### src/rtl/fetch_stage_pkg.sv
// Shared constants and types for the fetch stage: bubble encoding, reset PC,
// fetch FSM state encodings and the skid-buffer entry layout.
package fetch_stage_pkg;

    localparam logic [31:0] NOP_INSTR_DEF = 32'h0000_0013;
    localparam logic [31:0] RESET_PC_DEF  = 32'h0000_0000;

    typedef enum logic [1:0] {
        IDLE = 2'b00,
        REQ  = 2'b01,
        WAIT = 2'b10,
        DROP = 2'b11
    } fetch_state_t;

    typedef struct packed {
        logic [31:0] instr;
        logic [31:0] pc;
    } skid_entry_t;

    // Instruction fetch is always word granular.
    function automatic logic [31:0] word_align(input logic [31:0] addr);
        return addr & 32'hFFFF_FFFC;
    endfunction

endpackage

### src/rtl/fetch_skid_buf.sv
// fetch_skid_buf: one-entry {instr, pc} holding register for a response decode could not take.
// Latency: loaded entry is visible (full=1) the cycle after load.
// Backpressure: none internally; the owner stops requesting while full is set.
module fetch_skid_buf
    import fetch_stage_pkg::*;
(
    input  logic        clk,
    input  logic        reset,
    input  logic        load,
    input  logic        drain,
    input  logic        clear,
    input  skid_entry_t load_entry,
    output logic        full,
    output skid_entry_t entry
);

    always_ff @(posedge clk) begin
        if (!reset) begin
            full  <= 1'b0;
            entry <= '0;
        end else begin
            if (clear || drain) begin
                full <= 1'b0;
            end
            if (load) begin
                full  <= 1'b1;
                entry <= load_entry;
            end
        end
    end

endmodule

### src/rtl/fetch_stage.sv
// fetch_stage: RV32I IF stage + IF/ID register; FETCH_PERF_EN adds bubble/stall counters.
// Latency: first valid_D 3 cycles after reset release (gnt same cycle, rvalid next); 1 instr/cycle sustained.
// Backpressure: stall holds IF/ID; a response landing under stall parks in a skid and requests pause until it drains.
module fetch_stage
    import fetch_stage_pkg::*;
#(
    parameter logic [31:0] RESET_PC  = RESET_PC_DEF,
    parameter logic [31:0] NOP_INSTR = NOP_INSTR_DEF
) (
    input  logic        clk,
    input  logic        reset,
    input  logic        stall,
    input  logic        flush,
    input  logic [31:0] redirect_pc,
    output logic        imem_req,
    output logic [31:0] imem_addr,
    input  logic        imem_gnt,
    input  logic        imem_rvalid,
    input  logic [31:0] imem_rdata,
    output logic [31:0] instr_D,
    output logic [31:0] pc_D,
    output logic [31:0] pc4_D,
    output logic        valid_D
`ifdef FETCH_PERF_EN
    ,
    output logic [31:0] perf_bubble_cnt,
    output logic [31:0] perf_stall_cnt
`endif
);

    fetch_state_t state_q, state_d;
    logic [31:0]  pc_f_q, pc_f_d, pc_f_inc, redirect_al;
    logic         rsp_vld, rsp_accept, skid_load, skid_drain, skid_full;
    skid_entry_t  skid_in, skid_out;

    assign pc_f_inc    = pc_f_q + 32'd4;
    assign redirect_al = word_align(redirect_pc);
    assign rsp_vld     = (state_q == WAIT) && imem_rvalid;
    assign rsp_accept  = rsp_vld && !flush && !stall && !skid_full;
    assign skid_load   = rsp_vld && !flush && (stall || skid_full);
    assign skid_drain  = skid_full && !stall && !flush;
    assign skid_in     = {imem_rdata, pc_f_q};

    fetch_skid_buf u_skid (
        .clk        (clk),
        .reset      (reset),
        .load       (skid_load),
        .drain      (skid_drain),
        .clear      (flush),
        .load_entry (skid_in),
        .full       (skid_full),
        .entry      (skid_out)
    );

    always_ff @(posedge clk) begin
        if (!reset) begin
            state_q <= IDLE;
            pc_f_q  <= RESET_PC;
        end else begin
            state_q <= state_d;
            pc_f_q  <= pc_f_d;
        end
    end

    // pc_f_q is the address of the outstanding request in WAIT, the next one otherwise.
    always_comb begin
        state_d   = state_q;
        pc_f_d    = pc_f_q;
        imem_req  = 1'b0;
        imem_addr = word_align(pc_f_q);
        case (state_q)
            IDLE: begin
                state_d = REQ;
                if (flush) pc_f_d = redirect_al;
            end
            REQ: begin
                imem_req = !skid_full;
                if (flush) begin
                    pc_f_d = redirect_al;
                    if (imem_req && imem_gnt) state_d = DROP;
                end else if (imem_req && imem_gnt) begin
                    state_d = WAIT;
                end
            end
            WAIT: begin
                if (imem_rvalid) begin
                    if (flush) begin
                        pc_f_d  = redirect_al;
                        state_d = REQ;
                    end else begin
                        pc_f_d  = pc_f_inc;
                        state_d = REQ;
                        if (rsp_accept) begin
                            imem_req  = 1'b1;
                            imem_addr = word_align(pc_f_inc);
                            if (imem_gnt) state_d = WAIT;
                        end
                    end
                end else if (flush) begin
                    pc_f_d  = redirect_al;
                    state_d = DROP;
                end
            end
            DROP: begin
                if (flush) pc_f_d = redirect_al;
                if (imem_rvalid) state_d = REQ;
            end
            default: state_d = IDLE;
        endcase
    end

    always_ff @(posedge clk) begin
        if (!reset) begin
            instr_D <= NOP_INSTR;
            pc_D    <= 32'd0;
            pc4_D   <= 32'd4;
            valid_D <= 1'b0;
        end else if (flush) begin
            instr_D <= NOP_INSTR;
            valid_D <= 1'b0;
        end else if (stall) begin
            instr_D <= instr_D;
        end else if (skid_full) begin
            instr_D <= skid_out.instr;
            pc_D    <= skid_out.pc;
            pc4_D   <= skid_out.pc + 32'd4;
            valid_D <= 1'b1;
        end else if (rsp_accept) begin
            instr_D <= imem_rdata;
            pc_D    <= pc_f_q;
            pc4_D   <= pc_f_inc;
            valid_D <= 1'b1;
        end else begin
            instr_D <= NOP_INSTR;
            valid_D <= 1'b0;
        end
    end

`ifdef FETCH_PERF_EN
    logic bubble_load;
    assign bubble_load = !stall && (flush || (!skid_full && !rsp_accept));

    always_ff @(posedge clk) begin
        if (!reset) begin
            perf_bubble_cnt <= 32'd0;
            perf_stall_cnt  <= 32'd0;
        end else begin
            if (bubble_load && (perf_bubble_cnt != 32'hFFFF_FFFF))
                perf_bubble_cnt <= perf_bubble_cnt + 32'd1;
            if (stall && (perf_stall_cnt != 32'hFFFF_FFFF))
                perf_stall_cnt <= perf_stall_cnt + 32'd1;
        end
    end
`endif

endmodule

### config.mk
export PLATFORM = ihp-sg13g2
export DESIGN_NAME = fetch_stage
export DESIGN_NICKNAME = d
export VERILOG_FILES = /design/src/rtl/fetch_stage_pkg.sv /design/src/rtl/fetch_skid_buf.sv /design/src/rtl/fetch_stage.sv
export SDC_FILE = /design/constraint.sdc
export NUM_CORES = 1
export LEC_CHECK = 0
export BUFFER_PORTS_ARGS = -buffer_cell sg13g2_buf_2
export CAP_MARGIN = 15
export CORE_MARGIN = 30
export CORE_UTILIZATION = 52
export DETAILED_ROUTE_END_ITERATION = 7
export HOLD_SLACK_MARGIN = 0.1
export PLACE_DENSITY_LB_ADDON = 0.05
export SETUP_SLACK_MARGIN = 0.05
export SYNTH_ARGS = -nofsm -noshare
export SYNTH_HDL_FRONTEND = slang
export SYNTH_SLANG_ARGS = --single-unit
### constraint.sdc
create_clock -name clk -period 1.6 [get_ports clk]
set_input_delay 0.08 -clock clk [delete_from_list [all_inputs] [get_ports clk]]
set_output_delay 0.08 -clock clk [all_outputs]
set_load 0.02 [all_outputs]
* Word-level counts from Yosys, hierarchy flattened *
Index checks and enable logic that the tools add are counted.

word-level totals
  register bits = 196
  bits in latches = 0
  RAM bits = 0
  ROM bits = 0
  input bits = 70
  output and inout port bits = 130
  word-level logic and storage cells = 71
  memories = 0

cells by class
  add/sub/neg operators = 2
  multiply operators = 0
  divide/modulo/power cells = 0
  $lt $le $gt $ge = 0
  equality and inequality tests = 6
  shifts and indexed selects = 0
  muxes and demuxes = 31
  bitwise logic cells = 3
  reductions and logical operators = 20

operator list
  kind                     number
  $mux W32                 13
  $add A32 B3 Y32 const B  2
  $pmux W32 S2             1
  $mux W2                  9
  $logic_and A1 B1 Y1      8
  $pmux W2 S4              1
  $mux W1                  6
  $reduce_and A3 Y1        2
  $eq A2 B2 Y1 const B     2
  $ne A2 B2 Y1 const B     2
  $reduce_bool A2 Y1       2
  $logic_not A1 Y1         3
  $ne A3 B3 Y1 const B     1
  $not A1 Y1               3
  $reduce_or A3 Y1         1
  $eq A2 B1 Y1 const B     1
  $logic_not A2 Y1         1
  $logic_or A1 B1 Y1       2
  $pmux W1 S2              1
  $reduce_or A2 Y1         1

* Logic depth before layout (Yosys ltp) *
Gate-level depths: netlist of run 1.

  depth after elaboration = 9
  mapped depth = 10
  mapped depth without buffers = 6

* Modules after synthesis *
Synthesis of run 1 repeated with hierarchy kept, for this count alone.

second synthesis, totals
  cells, all modules = 1239
  area total of the unflattened synthesis = 20749.3 µm²

by module, submodules not included
  module          times used  cells an instance  area each (µm²)  seq. area each (µm²)
  fetch_stage     1           1027               15418.5          6319.6
  fetch_skid_buf  1           212                5330.7           3184.3

* Least setup slack after synthesis of run 1 *
Ideal clock, no wire load.

  path kind = flip-flop to flip-flop
  start = register u_skid.entry[4] (netlist bit)
  end = register pc4_D[30]
  setup time = 0.138 ns
  arrival = 1.335 ns
  data required time = 1.462 ns
  slack = 0.127 ns
  cell stages (with the launch flop) = 9
  path buffers = 2
  period minus slack after synthesis = 1.473 ns
  cell sequence = dfrbpq_1 -> buf_8 -> nand4_1 -> buf_4 -> nor4_2 -> nand4_1 -> nor4_2 -> xnor2_1 -> a221oi_1

on the way
  word-level cells in the longest chain between the ends = 2

ends and longest elaborated chain
  item                      RTL line              text
  start: declaration        fetch_skid_buf.sv:14  output skid_entry_t entry
  start signal: assignment  fetch_skid_buf.sv:27  entry <= load_entry;
  $add A32 B3 Y32           fetch_stage.sv:126    pc4_D <= skid_out.pc + 32'd4;
  $mux W32                  fetch_stage.sv:123    end else if (skid_full) begin
  end signal: assignment    fetch_stage.sv:126
  end signal: assignment    fetch_stage.sv:131    pc4_D <= pc_f_inc;
  end: declaration          fetch_stage.sv:22     output logic [31:0] pc4_D,

No other way between the ends.
A chain may end at the register's enable or synchronous reset.

* Final worst setup path of run 1 *
  start = register pc_f_q[16]
  end = output port imem_addr[30]

on the way
  word-level cells in the longest chain between the ends = 5

ends and longest elaborated chain
  item                      RTL line           text
  start: declaration        fetch_stage.sv:32  logic [31:0] pc_f_q, pc_f_d, pc_f_inc, redirect_al;
  start signal: assignment  fetch_stage.sv:61  pc_f_q <= pc_f_d;
  $add A32 B3 Y32           fetch_stage.sv:36  assign pc_f_inc = pc_f_q + 32'd4;
  $mux W32                  fetch_stage.sv:93  if (rsp_accept) begin
  $mux W32                  fetch_stage.sv:87  if (flush) begin
  $mux W32                  fetch_stage.sv:86  if (imem_rvalid) begin
  $mux W32                  fetch_stage.sv:71  case (state_q)
  end: declaration          fetch_stage.sv:16  output logic [31:0] imem_addr,

No other way between the ends.

==> metrics.csv, run 1 <==
stage,metric,value,unit
placed_design,Final HPWL DP,38100,µm
yosys,syn_area_per_cell,15.8,µm²
setup_path,R2R Setup Slk,0.03,ns
sta,Fmax,558,MHz
sta,Setup Viol. Count Final,19,
die,Cell Rows,51,
run_status,status,"finished, violations left",
finish,"commonest cells after routing, fill and taps aside","buf_2, buf_1, tiehi",
die,chip height,255,µm
yosys,#FFs+latches synth,194,
sta,final hold vios,0,
pwr,PwrDens,444,nW/µm²
die,Die ar.,65000,µm²
die,Ports,200,
pwr,VDD IR-drop max,17000,µV
yosys,cell count after synthesis,1251,
setup_path,"Data arrival, critical path",1.71,ns
setup_path,cells along the critical path,"nand4_1, buf_2, nor4_2, buf_2, nand4_1, buf_2, nor2_2, nand2_2, xnor2_1, buf_2",
cts,worst skew pair latency,0.37,ns
worst_hold_path,worst hold path type,in2reg,
placed_design,Post-DP Area,23400,µm²
finish,fin util,72.1,%
setup_path,launch point of the worst reg-to-reg path,pc_f_q[6],
worst_hold_path,Worst Hold End,pc_f_q[23],
setup_path,Setup crit end kind,primary output,
sta,max-fanout violation count,1,
setup_path,crit path launch type,flop,
global_routing,GRT Util Overall,9.96,%
sta,unrepaired setup endpoints after global routing,true,
pwr,Internal,9990,µW
cts,Root Driver,buf_8,
finish,# nets final,1960,
die,Starting Density,52.7,%
run_status,failing checks,"max-fanout violations, negative setup slack",
worst_hold_path,Hold Startpoint,flush,
detailed_routing,WL/cell,26.5,µm
detailed_routing,DRT iter0 DRCs,655,
pwr,Clock power frac,37.4,%
job,Max-Cap Viols,0,
finish,P&R area growth vs syn,36.8,%
finish,antenna cells,0,
setup_path,worst r2r path cells,11,
die,Well Taps,0,
setup_path,most frequent CP cell,buf_2,
setup_path,delay of the slowest critical-path stage,0.19,ns
yosys,sequential area share after synthesis,48.1,%
detailed_routing,DRC viols,0,
cts,CTS tree,done,
detailed_routing,DR pass1 iterations,5,
yosys,Netlist cell types,32,
detailed_routing,final antenna-violating net count,0,
setup_path,Worst setup startpoint,pc_f_q[16],
cts,clock tree sinks,194,
pwr,leakage power figure,0.826,µW
cts,Worst-path clk slew,0.03,ns
pwr,switching share of power,16.7,%
finish,final instance area,27000,µm²
placed_design,Port Buffer Count,195,
worst_hold_path,hold path depth,4,
sta,Rel. slew slack,85.5,%
yosys,"Top FF cell, synth",dfrbpq_1,
setup_path,Critical Path RT,1.52,ns
sta,Final Skew,0.00687,ns
setup_path,Worst path slowest cell,dfrbpq_2,
finish,Final Non-Filler Cells,1890,
placed_design,Inst Count DP,1706,
pwr,Pwr Total,12000,µW
yosys,Syn. warnings,1,
sta,final slew viol count,0,
die,DIE WIDTH,255,µm
placed_design,final RePlAce weighted congestion,0.546,
setup_path,Worst R2R End,pc_f_q[25],
sta,PnR worst setup slack,-0.193,ns
detailed_routing,Post-Route WL,50100,µm
pwr,Sw Pwr,2010,µW
setup_path,crit-path max FO,3,
die,core region area,37500,µm²
detailed_routing,vias per cell,5.59,
cts,# H-tree levels,5,
sta,Final min period,1.79,ns
pwr,Flop pwr share,55.9,%
sta,crit share post-route,112,%
global_routing,antenna violations before repair,0,
pwr,Logic pwr share,6.8,%
finish,share of cells above drive strength 1,19.4,%
yosys,Mapped Area,19700,µm²
setup_path,Setup Crit Path Kind,reg2out,
sta,measured slew at the worst slew-check pin,0.363,ns
cts,number of buffers created by CTS,49,
sta,Setup TNS,-2.24,ns
global_routing,number of global-route vias before repair,10800,
global_routing,first-pass GRT wire length,75600,µm
finish,"most common cell after layout, fill and taps aside",buf_2,
global_routing,largest net degree at the start of global routing,17,
cts,Longest Clk Path Bufs,3,
global_routing,grt total ovfl,0,
detailed_routing,via count,10600,
-- power by group through the flow --
| stage | Sequential (µW) | Clock, µW | Combinational [µW] |
|---|---|---|---|
| global placement | 6750 | 0 | 656 |
| floorplan | 6750 | 0 | 409 |
| global route | 6710 | 4740 | 884 |
| detailed placement | 6760 | 0 | 662 |
| finish | 6710 | 4480 | 811 |
| CTS | 6700 | 4550 | 787 |
-- cell type report --
cell class	instances	area, µm²
clock buffer	49	1500
clock inverter	2	10.9
fill	1739	10500
inverter	19	103
multi-input combinational	896	9200
sequential	194	9530
tie	196	1420
timing repair buffer	534	5230
-- through the flow --
stage	hold WS [ns]	setup slack, ns
after global placement	0.259	0.0433
after global routing	0.153	-0.310
after CTS	0.102	-0.189
after detailed placement	0.261	0.0207
final	0.143	-0.193
after floorplan	0.186	0.127
-- cell families (layout without fill, tap and decap cells) --
family,after synthesis,in the layout,share of synthesized area [%]
AOI/OAI and AO/OA,209,209,10.8
muxes,40,40,3.68
xor gates and xnor gates,111,111,8.16
DFF,194,194,48.1
buffers and inverters,159,604,6.23
other,2,196,0.0735
and+or+nand+nor,536,536,23.0
-- how the worst max path moves through the flow --
stage | endpoint | cells past startpoint
final | imem_addr[30] | 10
after global routing | imem_addr[15] | 10
after CTS | imem_addr[30] | 9
after detailed placement | pc4_D[30] | 7
after global placement | pc4_D[30] | 7
after floorplan | pc4_D[30] | 8
-- worst max-delay path: cells and delay by family, from the launching register on --
kind	cells	cell delay [ns]
AND/OR/NAND/NOR	5	0.51
flip-flops	1	0.19
buffers and inverters	4	0.53
XOR/XNOR	1	0.13
-- repair_timing --
action | 4_1_cts | 5_1_grt
hold endpoints to repair | 97 | 0
setup buffers | 45 | 28
endpoints found under the setup margin | 38 | 104
hold buffers | 69 | 0
pin swaps | 26 | 26
resized for setup | 60 | 49
-- routing by layer --
metal | wire length [µm] | track usage, % | vias to the layer above
Metal1 | - | - | 5439
Metal2 | 26200 | 25.2 | 4769
Metal3 | 21800 | 15.6 | 342
Metal4 | 2130 | 0.0862 | 6
Metal5 | 16 | 0 | -
-- cell usage after synthesis (all sizes together), types with 36 or more instances --
cell type	count	area, µm²
nor2	126	914
mux2	40	726
a21oi	104	943
dfrbpq	194	9500
a221oi	36	523
nand2b	67	608
nand2	132	958
buf	140	1130
o21ai	53	481
xor2	46	668
nor3	74	671
xnor2	65	943
-- flip-flops by register name, summed over array words and instances, names as in the netlist --
| name | flops |
|---|---|
| valid_D | 1 |
| state_q | 2 |
| u_skid.entry | 64 |
| pc_f_q | 32 |
| pc4_D | 30 |
| instr_D | 32 |
| u_skid.full | 1 |
| pc_D | 32 |
(Power assumes the default switching activity.)
==> run 2: changes to the inputs <==
--- a/config.mk
+++ b/config.mk
@@ -5,10 +5,11 @@
 export SDC_FILE = /design/constraint.sdc
 export NUM_CORES = 1
 export LEC_CHECK = 0
+export ABC_AREA = 1
 export BUFFER_PORTS_ARGS = -buffer_cell sg13g2_buf_2
 export CAP_MARGIN = 15
 export CORE_MARGIN = 30
-export CORE_UTILIZATION = 52
+export CORE_UTILIZATION = 51
 export DETAILED_ROUTE_END_ITERATION = 7
 export HOLD_SLACK_MARGIN = 0.1
 export PLACE_DENSITY_LB_ADDON = 0.05
==> run 2 against run 1 <==
Effect of this change: the run still ends with max-fanout violations, negative setup slack unresolved; clock power about the same; core utilization is 4.0 points higher; final cell count up 7.9%; critical endpoint is now imem_addr[29]; largest cell class unchanged.
==> metrics.csv, run 2 <==
stage,metric,value,unit,change
yosys,most frequent cell after synthesis,a21oi_1,,was dfrbpq_1
yosys,Netlist cell types,28,,was 32
cts,worst skew pair latency,0.37,ns,about the same
setup_path,crit path launch type,flop,,unchanged
sta,crit share post-route,172,%,was 112%
setup_path,worst r2r path cells,20,,was 11
yosys,Yosys top cell by area,dfrbpq_1,,unchanged
detailed_routing,Metal3 WL,22700,µm,was 21800 µm
placed_design,Inst Count DP,1851,,was 1706
placed_design,Final HPWL DP,38700,µm,was 38100 µm
detailed_routing,DRT iter0 DRCs,642,,was 655
detailed_routing,final antenna-violating net count,0,,unchanged
worst_hold_path,hold path depth,5,,was 4
die,chip height,252,µm,was 255 µm
cts,Root Driver,buf_8,,unchanged
die,Cell Rows,50,,was 51
setup_path,critical path buffer and inverter count,4,,unchanged
finish,fin util,76.0,%,was 72.1%
die,Die ar.,63700,µm²,was 65000 µm²
run_status,status,"finished, violations left",,unchanged
finish,P&R area growth vs syn,46.3,%,was 36.8%
sta,Setup TNS,-32.96,ns,was -2.24 ns
detailed_routing,routed wl Metal4,2100,µm,was 2130 µm
cts,Longest Clk Path Bufs,3,,unchanged
detailed_routing,Metal2 wire length,26300,µm,was 26200 µm
finish,share of cells above drive strength 1,19.8,%,was 19.4%
job,Max-Cap Viols,0,,unchanged
setup_path,crit-path max FO,6,,was 3
global_routing,antenna violations before repair,0,,unchanged
finish,"most common cell after layout, fill and taps aside",buf_1,,was buf_2
die,core region area,36300,µm²,was 37500 µm²
cts,# H-tree levels,5,,unchanged
sta,Final Skew,0.00929,ns,was 0.00687 ns
detailed_routing,via count,11300,,was 10600
setup_path,largest delay contributor family on the critical path,simple AND/OR/NAND/NOR gates,,was buffers and inverters
pwr,PwrDens,459,nW/µm²,was 444 nW/µm²
setup_path,Critical Path RT,1.52,ns,about the same
pwr,leakage power figure,0.739,µW,was 0.826 µW
cts,Worst-path clk slew,0.03,ns,about the same
finish,Largest register FFs,64,,unchanged
yosys,Syn. warnings,1,,unchanged
global_routing,largest net degree at the start of global routing,17,,unchanged
yosys,cell count after synthesis,1307,,was 1251
worst_hold_path,worst hold path type,in2reg,,unchanged
detailed_routing,vias per cell,5.54,,was 5.59
detailed_routing,WL/cell,25.1,µm,was 26.5 µm
finish,Final Non-Filler Cells,2040,,was 1890
sta,final hold slack,0.136,ns,was 0.143 ns
setup_path,delay of the slowest critical-path stage,0.20,ns,was 0.19 ns
die,DIE WIDTH,252,µm,was 255 µm
sta,PnR worst setup slack,-1.16,ns,was -0.193 ns
setup_path,Worst path slowest cell,nor3_2,,was dfrbpq_2
setup_path,Setup Crit Path Kind,reg2out,,unchanged
finish,antenna cells,0,,unchanged
sta,Fmax,363,MHz,was 558 MHz
run_status,failing checks,"max-fanout violations, negative setup slack",,unchanged
yosys,"Top FF cell, synth",dfrbpq_1,,unchanged
finish,"Most flops, register",u_skid.entry,,unchanged
yosys,sequential area share after synthesis,50.4,%,was 48.1%
sta,Final min period,2.76,ns,was 1.79 ns
setup_path,Setup crit end kind,primary output,,unchanged
cts,clock tree sinks,194,,unchanged
yosys,Mapped Area,18900,µm²,was 19700 µm²
placed_design,Placement Setup Slack,-0.760,ns,was 0.0207 ns
global_routing,grt total ovfl,0,,unchanged
detailed_routing,DRC viols,0,,unchanged
yosys,Commonest cells post-synth,"a21oi_1, o21ai_1, dfrbpq_1, nand2_1, inv_1",,"was dfrbpq_1, nand2_1, nor2_1, buf_1, a21oi_1"
yosys,syn_area_per_cell,14.4,µm²,was 15.8 µm²
yosys,ranking of synthesized cells by area,"dfrbpq_1, a21oi_1, o21ai_1, nand2_1, buf_1",,"was dfrbpq_1, nand2_1, xnor2_1, a21oi_1, nor2_1"
cts,number of buffers created by CTS,49,,unchanged
finish,# nets final,2109,,was 1960
cts,CTS tree,done,,unchanged
global_routing,GRT Util Overall,10.1,%,was 9.96%
sta,Rel. slew slack,88.5,%,was 85.5%
finish,"commonest cells after routing, fill and taps aside","buf_1, a21oi_1, buf_2",,"was buf_2, buf_1, tiehi"
placed_design,final RePlAce weighted congestion,0.555,,was 0.546
sta,measured slew at the worst slew-check pin,0.288,ns,was 0.363 ns
setup_path,stages on the worst setup path,18,,was 10
global_routing,first-pass GRT wire length,76900,µm,was 75600 µm
die,Starting Density,52.0,%,was 52.7%
sta,unrepaired setup endpoints after global routing,true,,unchanged
sta,final hold vios,0,,unchanged
placed_design,Port Buffer Count,195,,unchanged
die,Ports,200,,unchanged
sta,final slew viol count,0,,unchanged
die,Well Taps,0,,unchanged
yosys,top cell type's share of synthesized area,50.4,%,was 48.1%
setup_path,cells along the critical path,"nand2_2, nor3_2, nand4_1, buf_2, nor3_2, nand4_1, nor3_2, nand4_1, buf_2, nor3_2, nand4_1, nor3_2, buf_1, nand3_1, nand2_1, nand2_2, a21oi_2, buf_8",,"was nand4_1, buf_2, nor4_2, buf_2, nand4_1, buf_2, nor2_2, nand2_2, xnor2_1, buf_2"
setup_path,most frequent CP cell,nor3_2,,was buf_2
yosys,#FFs+latches synth,194,,unchanged
global_routing,number of global-route vias before repair,11300,,was 10800
sta,max-fanout violation count,1,,unchanged
detailed_routing,DR pass1 iterations,5,,unchanged
detailed_routing,Post-Route WL,51100,µm,was 50100 µm
pwr,VDD IR-drop max,20300,µV,was 17000 µV
setup_path,"Data arrival, critical path",2.68,ns,was 1.71 ns
sta,Setup Viol. Count Final,56,,was 19
finish,filler cell count,1659,,was 1739
[run 2: final cells by class]
type / instances / area, µm² / area share (%)
clock inverter: 2 / 10.9 / 0.0395
clock buffer: 50 / 1510 / 5.48
inverter: 138 / 778 / 2.82
tie: 196 / 1420 / 5.16
timing repair buffer: 590 / 6280 / 22.8
multi-input combinational: 870 / 8080 / 29.3
sequential: 194 / 9510 / 34.5
[run 2: power breakdown]
group          switching (µW)  total, µW  internal [µW]
Sequential               74.2       6840           6770
Combinational             762       1300            536
Clock                    1530       4510           2980
[run 2: repair_timing]
item,CTS,global route
hold buffers,78,0
resized for setup,41,116
setup endpoints to repair,175,157
pin swaps,18,37
setup buffers,41,40
endpoints found under the hold margin,105,0
[run 2: cell families after synthesis]
| kind of cell | count (synthesis) | share of synthesized area (%) |
|---|---|---|
| AO/OA/AOI/OAI | 495 | 24.6 |
| buffers and inverters | 241 | 8.05 |
| AND/OR/NAND/NOR | 354 | 15.3 |
| other | 2 | 0.0770 |
| flip-flops | 194 | 50.4 |
| XOR/XNOR | 21 | 1.62 |
[run 2: final timing paths]
| kind | from | slack (ns) | to |
|---|---|---|---|
| setup reg to reg | pc_f_q[2] | -0.99 | pc_f_q[29] |
| setup / recovery | pc_f_q[2] | -1.16 | imem_addr[29] |
| hold reg to reg | u_skid.entry[49] | 0.29 | u_skid.entry[49] |
| hold / removal | flush | 0.14 | pc_f_q[30] |
[run 2: layer usage]
metal	global-route usage (%)	part of all wire [%]	vias to the layer above
Metal4	0.247	4.1	4
Metal5	0	0.014	-
Metal2	25.1	51	5102
Metal1	-	-	5859
Metal3	16.2	44	334
[run 2: worst register-to-register path: stages (launching register included)]
cell and delay, ns:
dfrbpq_2 0.19, nand2_2 0.06, nor3_2 0.08, nand4_1 0.12, buf_2 0.12, nor3_2 0.12, nand4_1 0.19, nor3_2 0.15
nand4_1 0.13, buf_2 0.11, nor3_2 0.07, nand4_1 0.16, nor3_2 0.20, buf_1 0.12, nand3_1 0.09, nand2_1 0.07
nand2_2 0.09, buf_1 0.08, buf_2 0.08, o21ai_1 0.09, and3_1 0.12
[run 2: through the flow]
step / power (µW) / area (µm²)
final: 12700 / 27600
after global placement: 7910 / 23400
after detailed placement: 7930 / 23400
after global routing: 13000 / 27600
after CTS: 12600 / 26600
after floorplan: 7500 / 20300
==> run 3: changes to the inputs <==
--- a/config.mk
+++ b/config.mk
@@ -12,6 +12,7 @@
 export CORE_UTILIZATION = 51
 export DETAILED_ROUTE_END_ITERATION = 7
 export HOLD_SLACK_MARGIN = 0.1
+export MAX_ROUTING_LAYER = Metal4
 export PLACE_DENSITY_LB_ADDON = 0.05
 export SETUP_SLACK_MARGIN = 0.05
 export SYNTH_ARGS = -nofsm -noshare
==> constraint.sdc (replaced) <==
create_clock -name clk -period 1.6 [get_ports clk]
set_input_delay 0.32 -clock clk [delete_from_list [all_inputs] [get_ports clk]]
set_output_delay 0.32 -clock clk [all_outputs]
set_load 0.02 [all_outputs]
==> run 3 against run 2 <==
Effect of this change: the flow still finishes with violations (max-fanout violations, negative setup slack); sequential share of layout area is 1.2 points higher; clock power hardly changed; first-iteration DRC count is 1.2% lower; worst hold slack worse by 0.0027 ns; via count is 1.2% lower; global-route usage is 3.7 points higher; sequential power hardly changed; core utilization is 2.6 points lower; largest power group unchanged.
==> metrics.csv, run 3 (synthesis gave the netlist of run 2 again) <==
stage,metric,value,unit,change
detailed_routing,DR pass1 iterations,5,,unchanged
sta,final slew viol count,0,,unchanged
placed_design,Post-DP Area,23800,µm²,was 23400 µm²
placed_design,Final HPWL DP,38900,µm,was 38700 µm
die,Cell Rows,50,,unchanged
sta,unrepaired setup endpoints after global routing,true,,unchanged
finish,"most common cell after layout, fill and taps aside",buf_1,,unchanged
placed_design,Port Buffer Count,195,,unchanged
cts,Root Driver,buf_8,,unchanged
die,Well Taps,0,,unchanged
sta,max-fanout violation count,1,,unchanged
setup_path,Critical Path RT,1.28,ns,was 1.52 ns
pwr,leakage power figure,0.780,µW,was 0.739 µW
pwr,Internal,10200,µW,was 10300 µW
sta,Setup Viol. Count Final,65,,was 56
finish,Largest register FFs,64,,unchanged
die,chip height,252,µm,unchanged
worst_hold_path,hold path depth,3,,was 5
cts,CTS tree,done,,unchanged
die,DIE WIDTH,252,µm,unchanged
finish,P&R area growth vs syn,41.4,%,was 46.3%
finish,# nets final,2081,,was 2109
sta,crit share post-route,177,%,was 172%
pwr,Sw Pwr,2330,µW,was 2370 µW
placed_design,final RePlAce weighted congestion,0.683,,was 0.555
finish,share of cells above drive strength 1,21.1,%,was 19.8%
cts,Longest Clk Path Bufs,3,,unchanged
detailed_routing,DRC viols,0,,unchanged
cts,number of buffers created by CTS,49,,unchanged
global_routing,first-pass GRT wire length,75900,µm,was 76900 µm
pwr,VDD IR-drop max,13300,µV,was 20300 µV
finish,fin util,73.5,%,was 76.0%
sta,measured slew at the worst slew-check pin,0.216,ns,was 0.288 ns
sta,Final min period,2.84,ns,was 2.76 ns
detailed_routing,WL/cell,24.7,µm,was 25.1 µm
pwr,Flop pwr share,54.5,%,was 54.1%
worst_hold_path,worst hold path type,in2reg,,unchanged
finish,"Most flops, register",u_skid.entry,,unchanged
sta,final hold vios,0,,unchanged
sta,final hold slack,0.134,ns,was 0.136 ns
global_routing,grt total ovfl,0,,unchanged
finish,"commonest cells after routing, fill and taps aside","buf_1, a21oi_1, buf_2",,unchanged
pwr,Logic pwr share,9.6,%,was 10.3%
global_routing,GRT Util Overall,13.9,%,was 10.1%
cts,# H-tree levels,5,,unchanged
run_status,status,"finished, violations left",,unchanged
setup_path,Setup Crit Path Kind,reg2out,,unchanged
pwr,Pwr Total,12500,µW,was 12700 µW
die,Ports,200,,unchanged
sta,Final Skew,0.00832,ns,was 0.00929 ns
finish,final instance area,26700,µm²,was 27600 µm²
pwr,PwrDens,471,nW/µm²,was 459 nW/µm²
pwr,Clock power frac,36.0,%,was 35.7%
sta,Fmax,352,MHz,was 363 MHz
cts,worst skew pair latency,0.37,ns,about the same
die,core region area,36300,µm²,unchanged
sta,PnR worst setup slack,-1.24,ns,was -1.16 ns
sta,Rel. slew slack,91.4,%,was 88.5%
cts,Worst-path clk slew,0.03,ns,about the same
pwr,switching share of power,18.6,%,was 18.7%
setup_path,Setup crit end kind,primary output,,unchanged
detailed_routing,final antenna-violating net count,0,,unchanged
setup_path,"Data arrival, critical path",2.52,ns,was 2.68 ns
global_routing,antenna violations before repair,0,,unchanged
die,Die ar.,63700,µm²,unchanged
global_routing,number of global-route vias before repair,11200,,was 11300
die,Starting Density,52.0,%,unchanged
job,Max-Cap Viols,0,,unchanged
setup_path,crit path launch type,flop,,unchanged
detailed_routing,vias per cell,5.54,,about the same
detailed_routing,via count,11200,,was 11300
setup_path,crit-path max FO,6,,unchanged
finish,antenna cells,0,,unchanged
run_status,failing checks,"max-fanout violations, negative setup slack",,unchanged
setup_path,worst r2r path cells,18,,was 20
detailed_routing,Post-Route WL,49700,µm,was 51100 µm
sta,Setup TNS,-37.03,ns,was -32.96 ns
global_routing,largest net degree at the start of global routing,17,,unchanged
cts,clock tree sinks,194,,unchanged
detailed_routing,DRT iter0 DRCs,634,,was 642
run 3: routing by layer:
metal | up-vias | track usage, % | routed length, µm
Metal5 | - | - | 0
Metal4 | 0 | 0.401 | 2160
Metal3 | 357 | 15.9 | 21900
Metal2 | 5004 | 24.8 | 25700
Metal1 | 5798 | - | -
run 3: cell type report:
class | instances | area [µm²]
Tie cell | 196 | 1420
Sequential cell | 194 | 9510
Timing Repair Buffer | 562 | 5310
Clock buffer | 51 | 1520
Fill cell | 1694 | 9620
Inverter | 138 | 806
Multi-Input combinational cell | 870 | 8080
Clock inverter | 2 | 10.9
run 3: metrics by stage:
| step | instances | setup slack [ns] |
|---|---|---|
| after floorplan | 1501 | -0.991 |
| after global placement | 1889 | -0.831 |
| after detailed placement | 1889 | -0.884 |
| after CTS | 2014 | -1.24 |
| after global routing | 2013 | -1.51 |
| final | 2013 | -1.24 |
run 3: what timing repair did:
action                     CTS  global route
setup endpoints to repair   66           107
setup buffers               79            42
cloned                       0             0
hold endpoints to repair     8             7
hold buffers                 8             7
pin swaps                   34            57
resized for setup           63            68
run 3: final timing paths:
check,startpoint,to,slack [ns]
worst max register to register,u_skid.entry[3],pc4_D[31],-0.94
worst min register to register,u_skid.entry[38],u_skid.entry[38],0.29
worst min-delay path,imem_rdata[11],instr_D[11],0.13
worst max-delay path,pc_f_q[3],imem_addr[29],-1.24
run 3: worst max-delay path, cell delays in order (launching register included):
cell and delay (ns):
dfrbpq_2 0.19, nand2_2 0.06, nor3_2 0.08, nand4_1 0.16
nor3_2 0.15, nand4_1 0.13, buf_2 0.12, nor3_2 0.10
nand4_1 0.17, nor3_2 0.13, nand4_1 0.17, nor3_2 0.12
buf_8 0.11, nand3_1 0.09, nand2_1 0.07, nand2_2 0.07
a21oi_2 0.12, buf_8 0.10
run 3: power groups by stage:
stage | logic [µW] | clock network (µW) | registers (µW)
global route | 1330 | 4760 | 6840
floorplan | 597 | 0 | 6910
CTS | 1140 | 4560 | 6830
detailed placement | 1070 | 0 | 6890
finish | 1200 | 4510 | 6840
global placement | 1050 | 0 | 6890
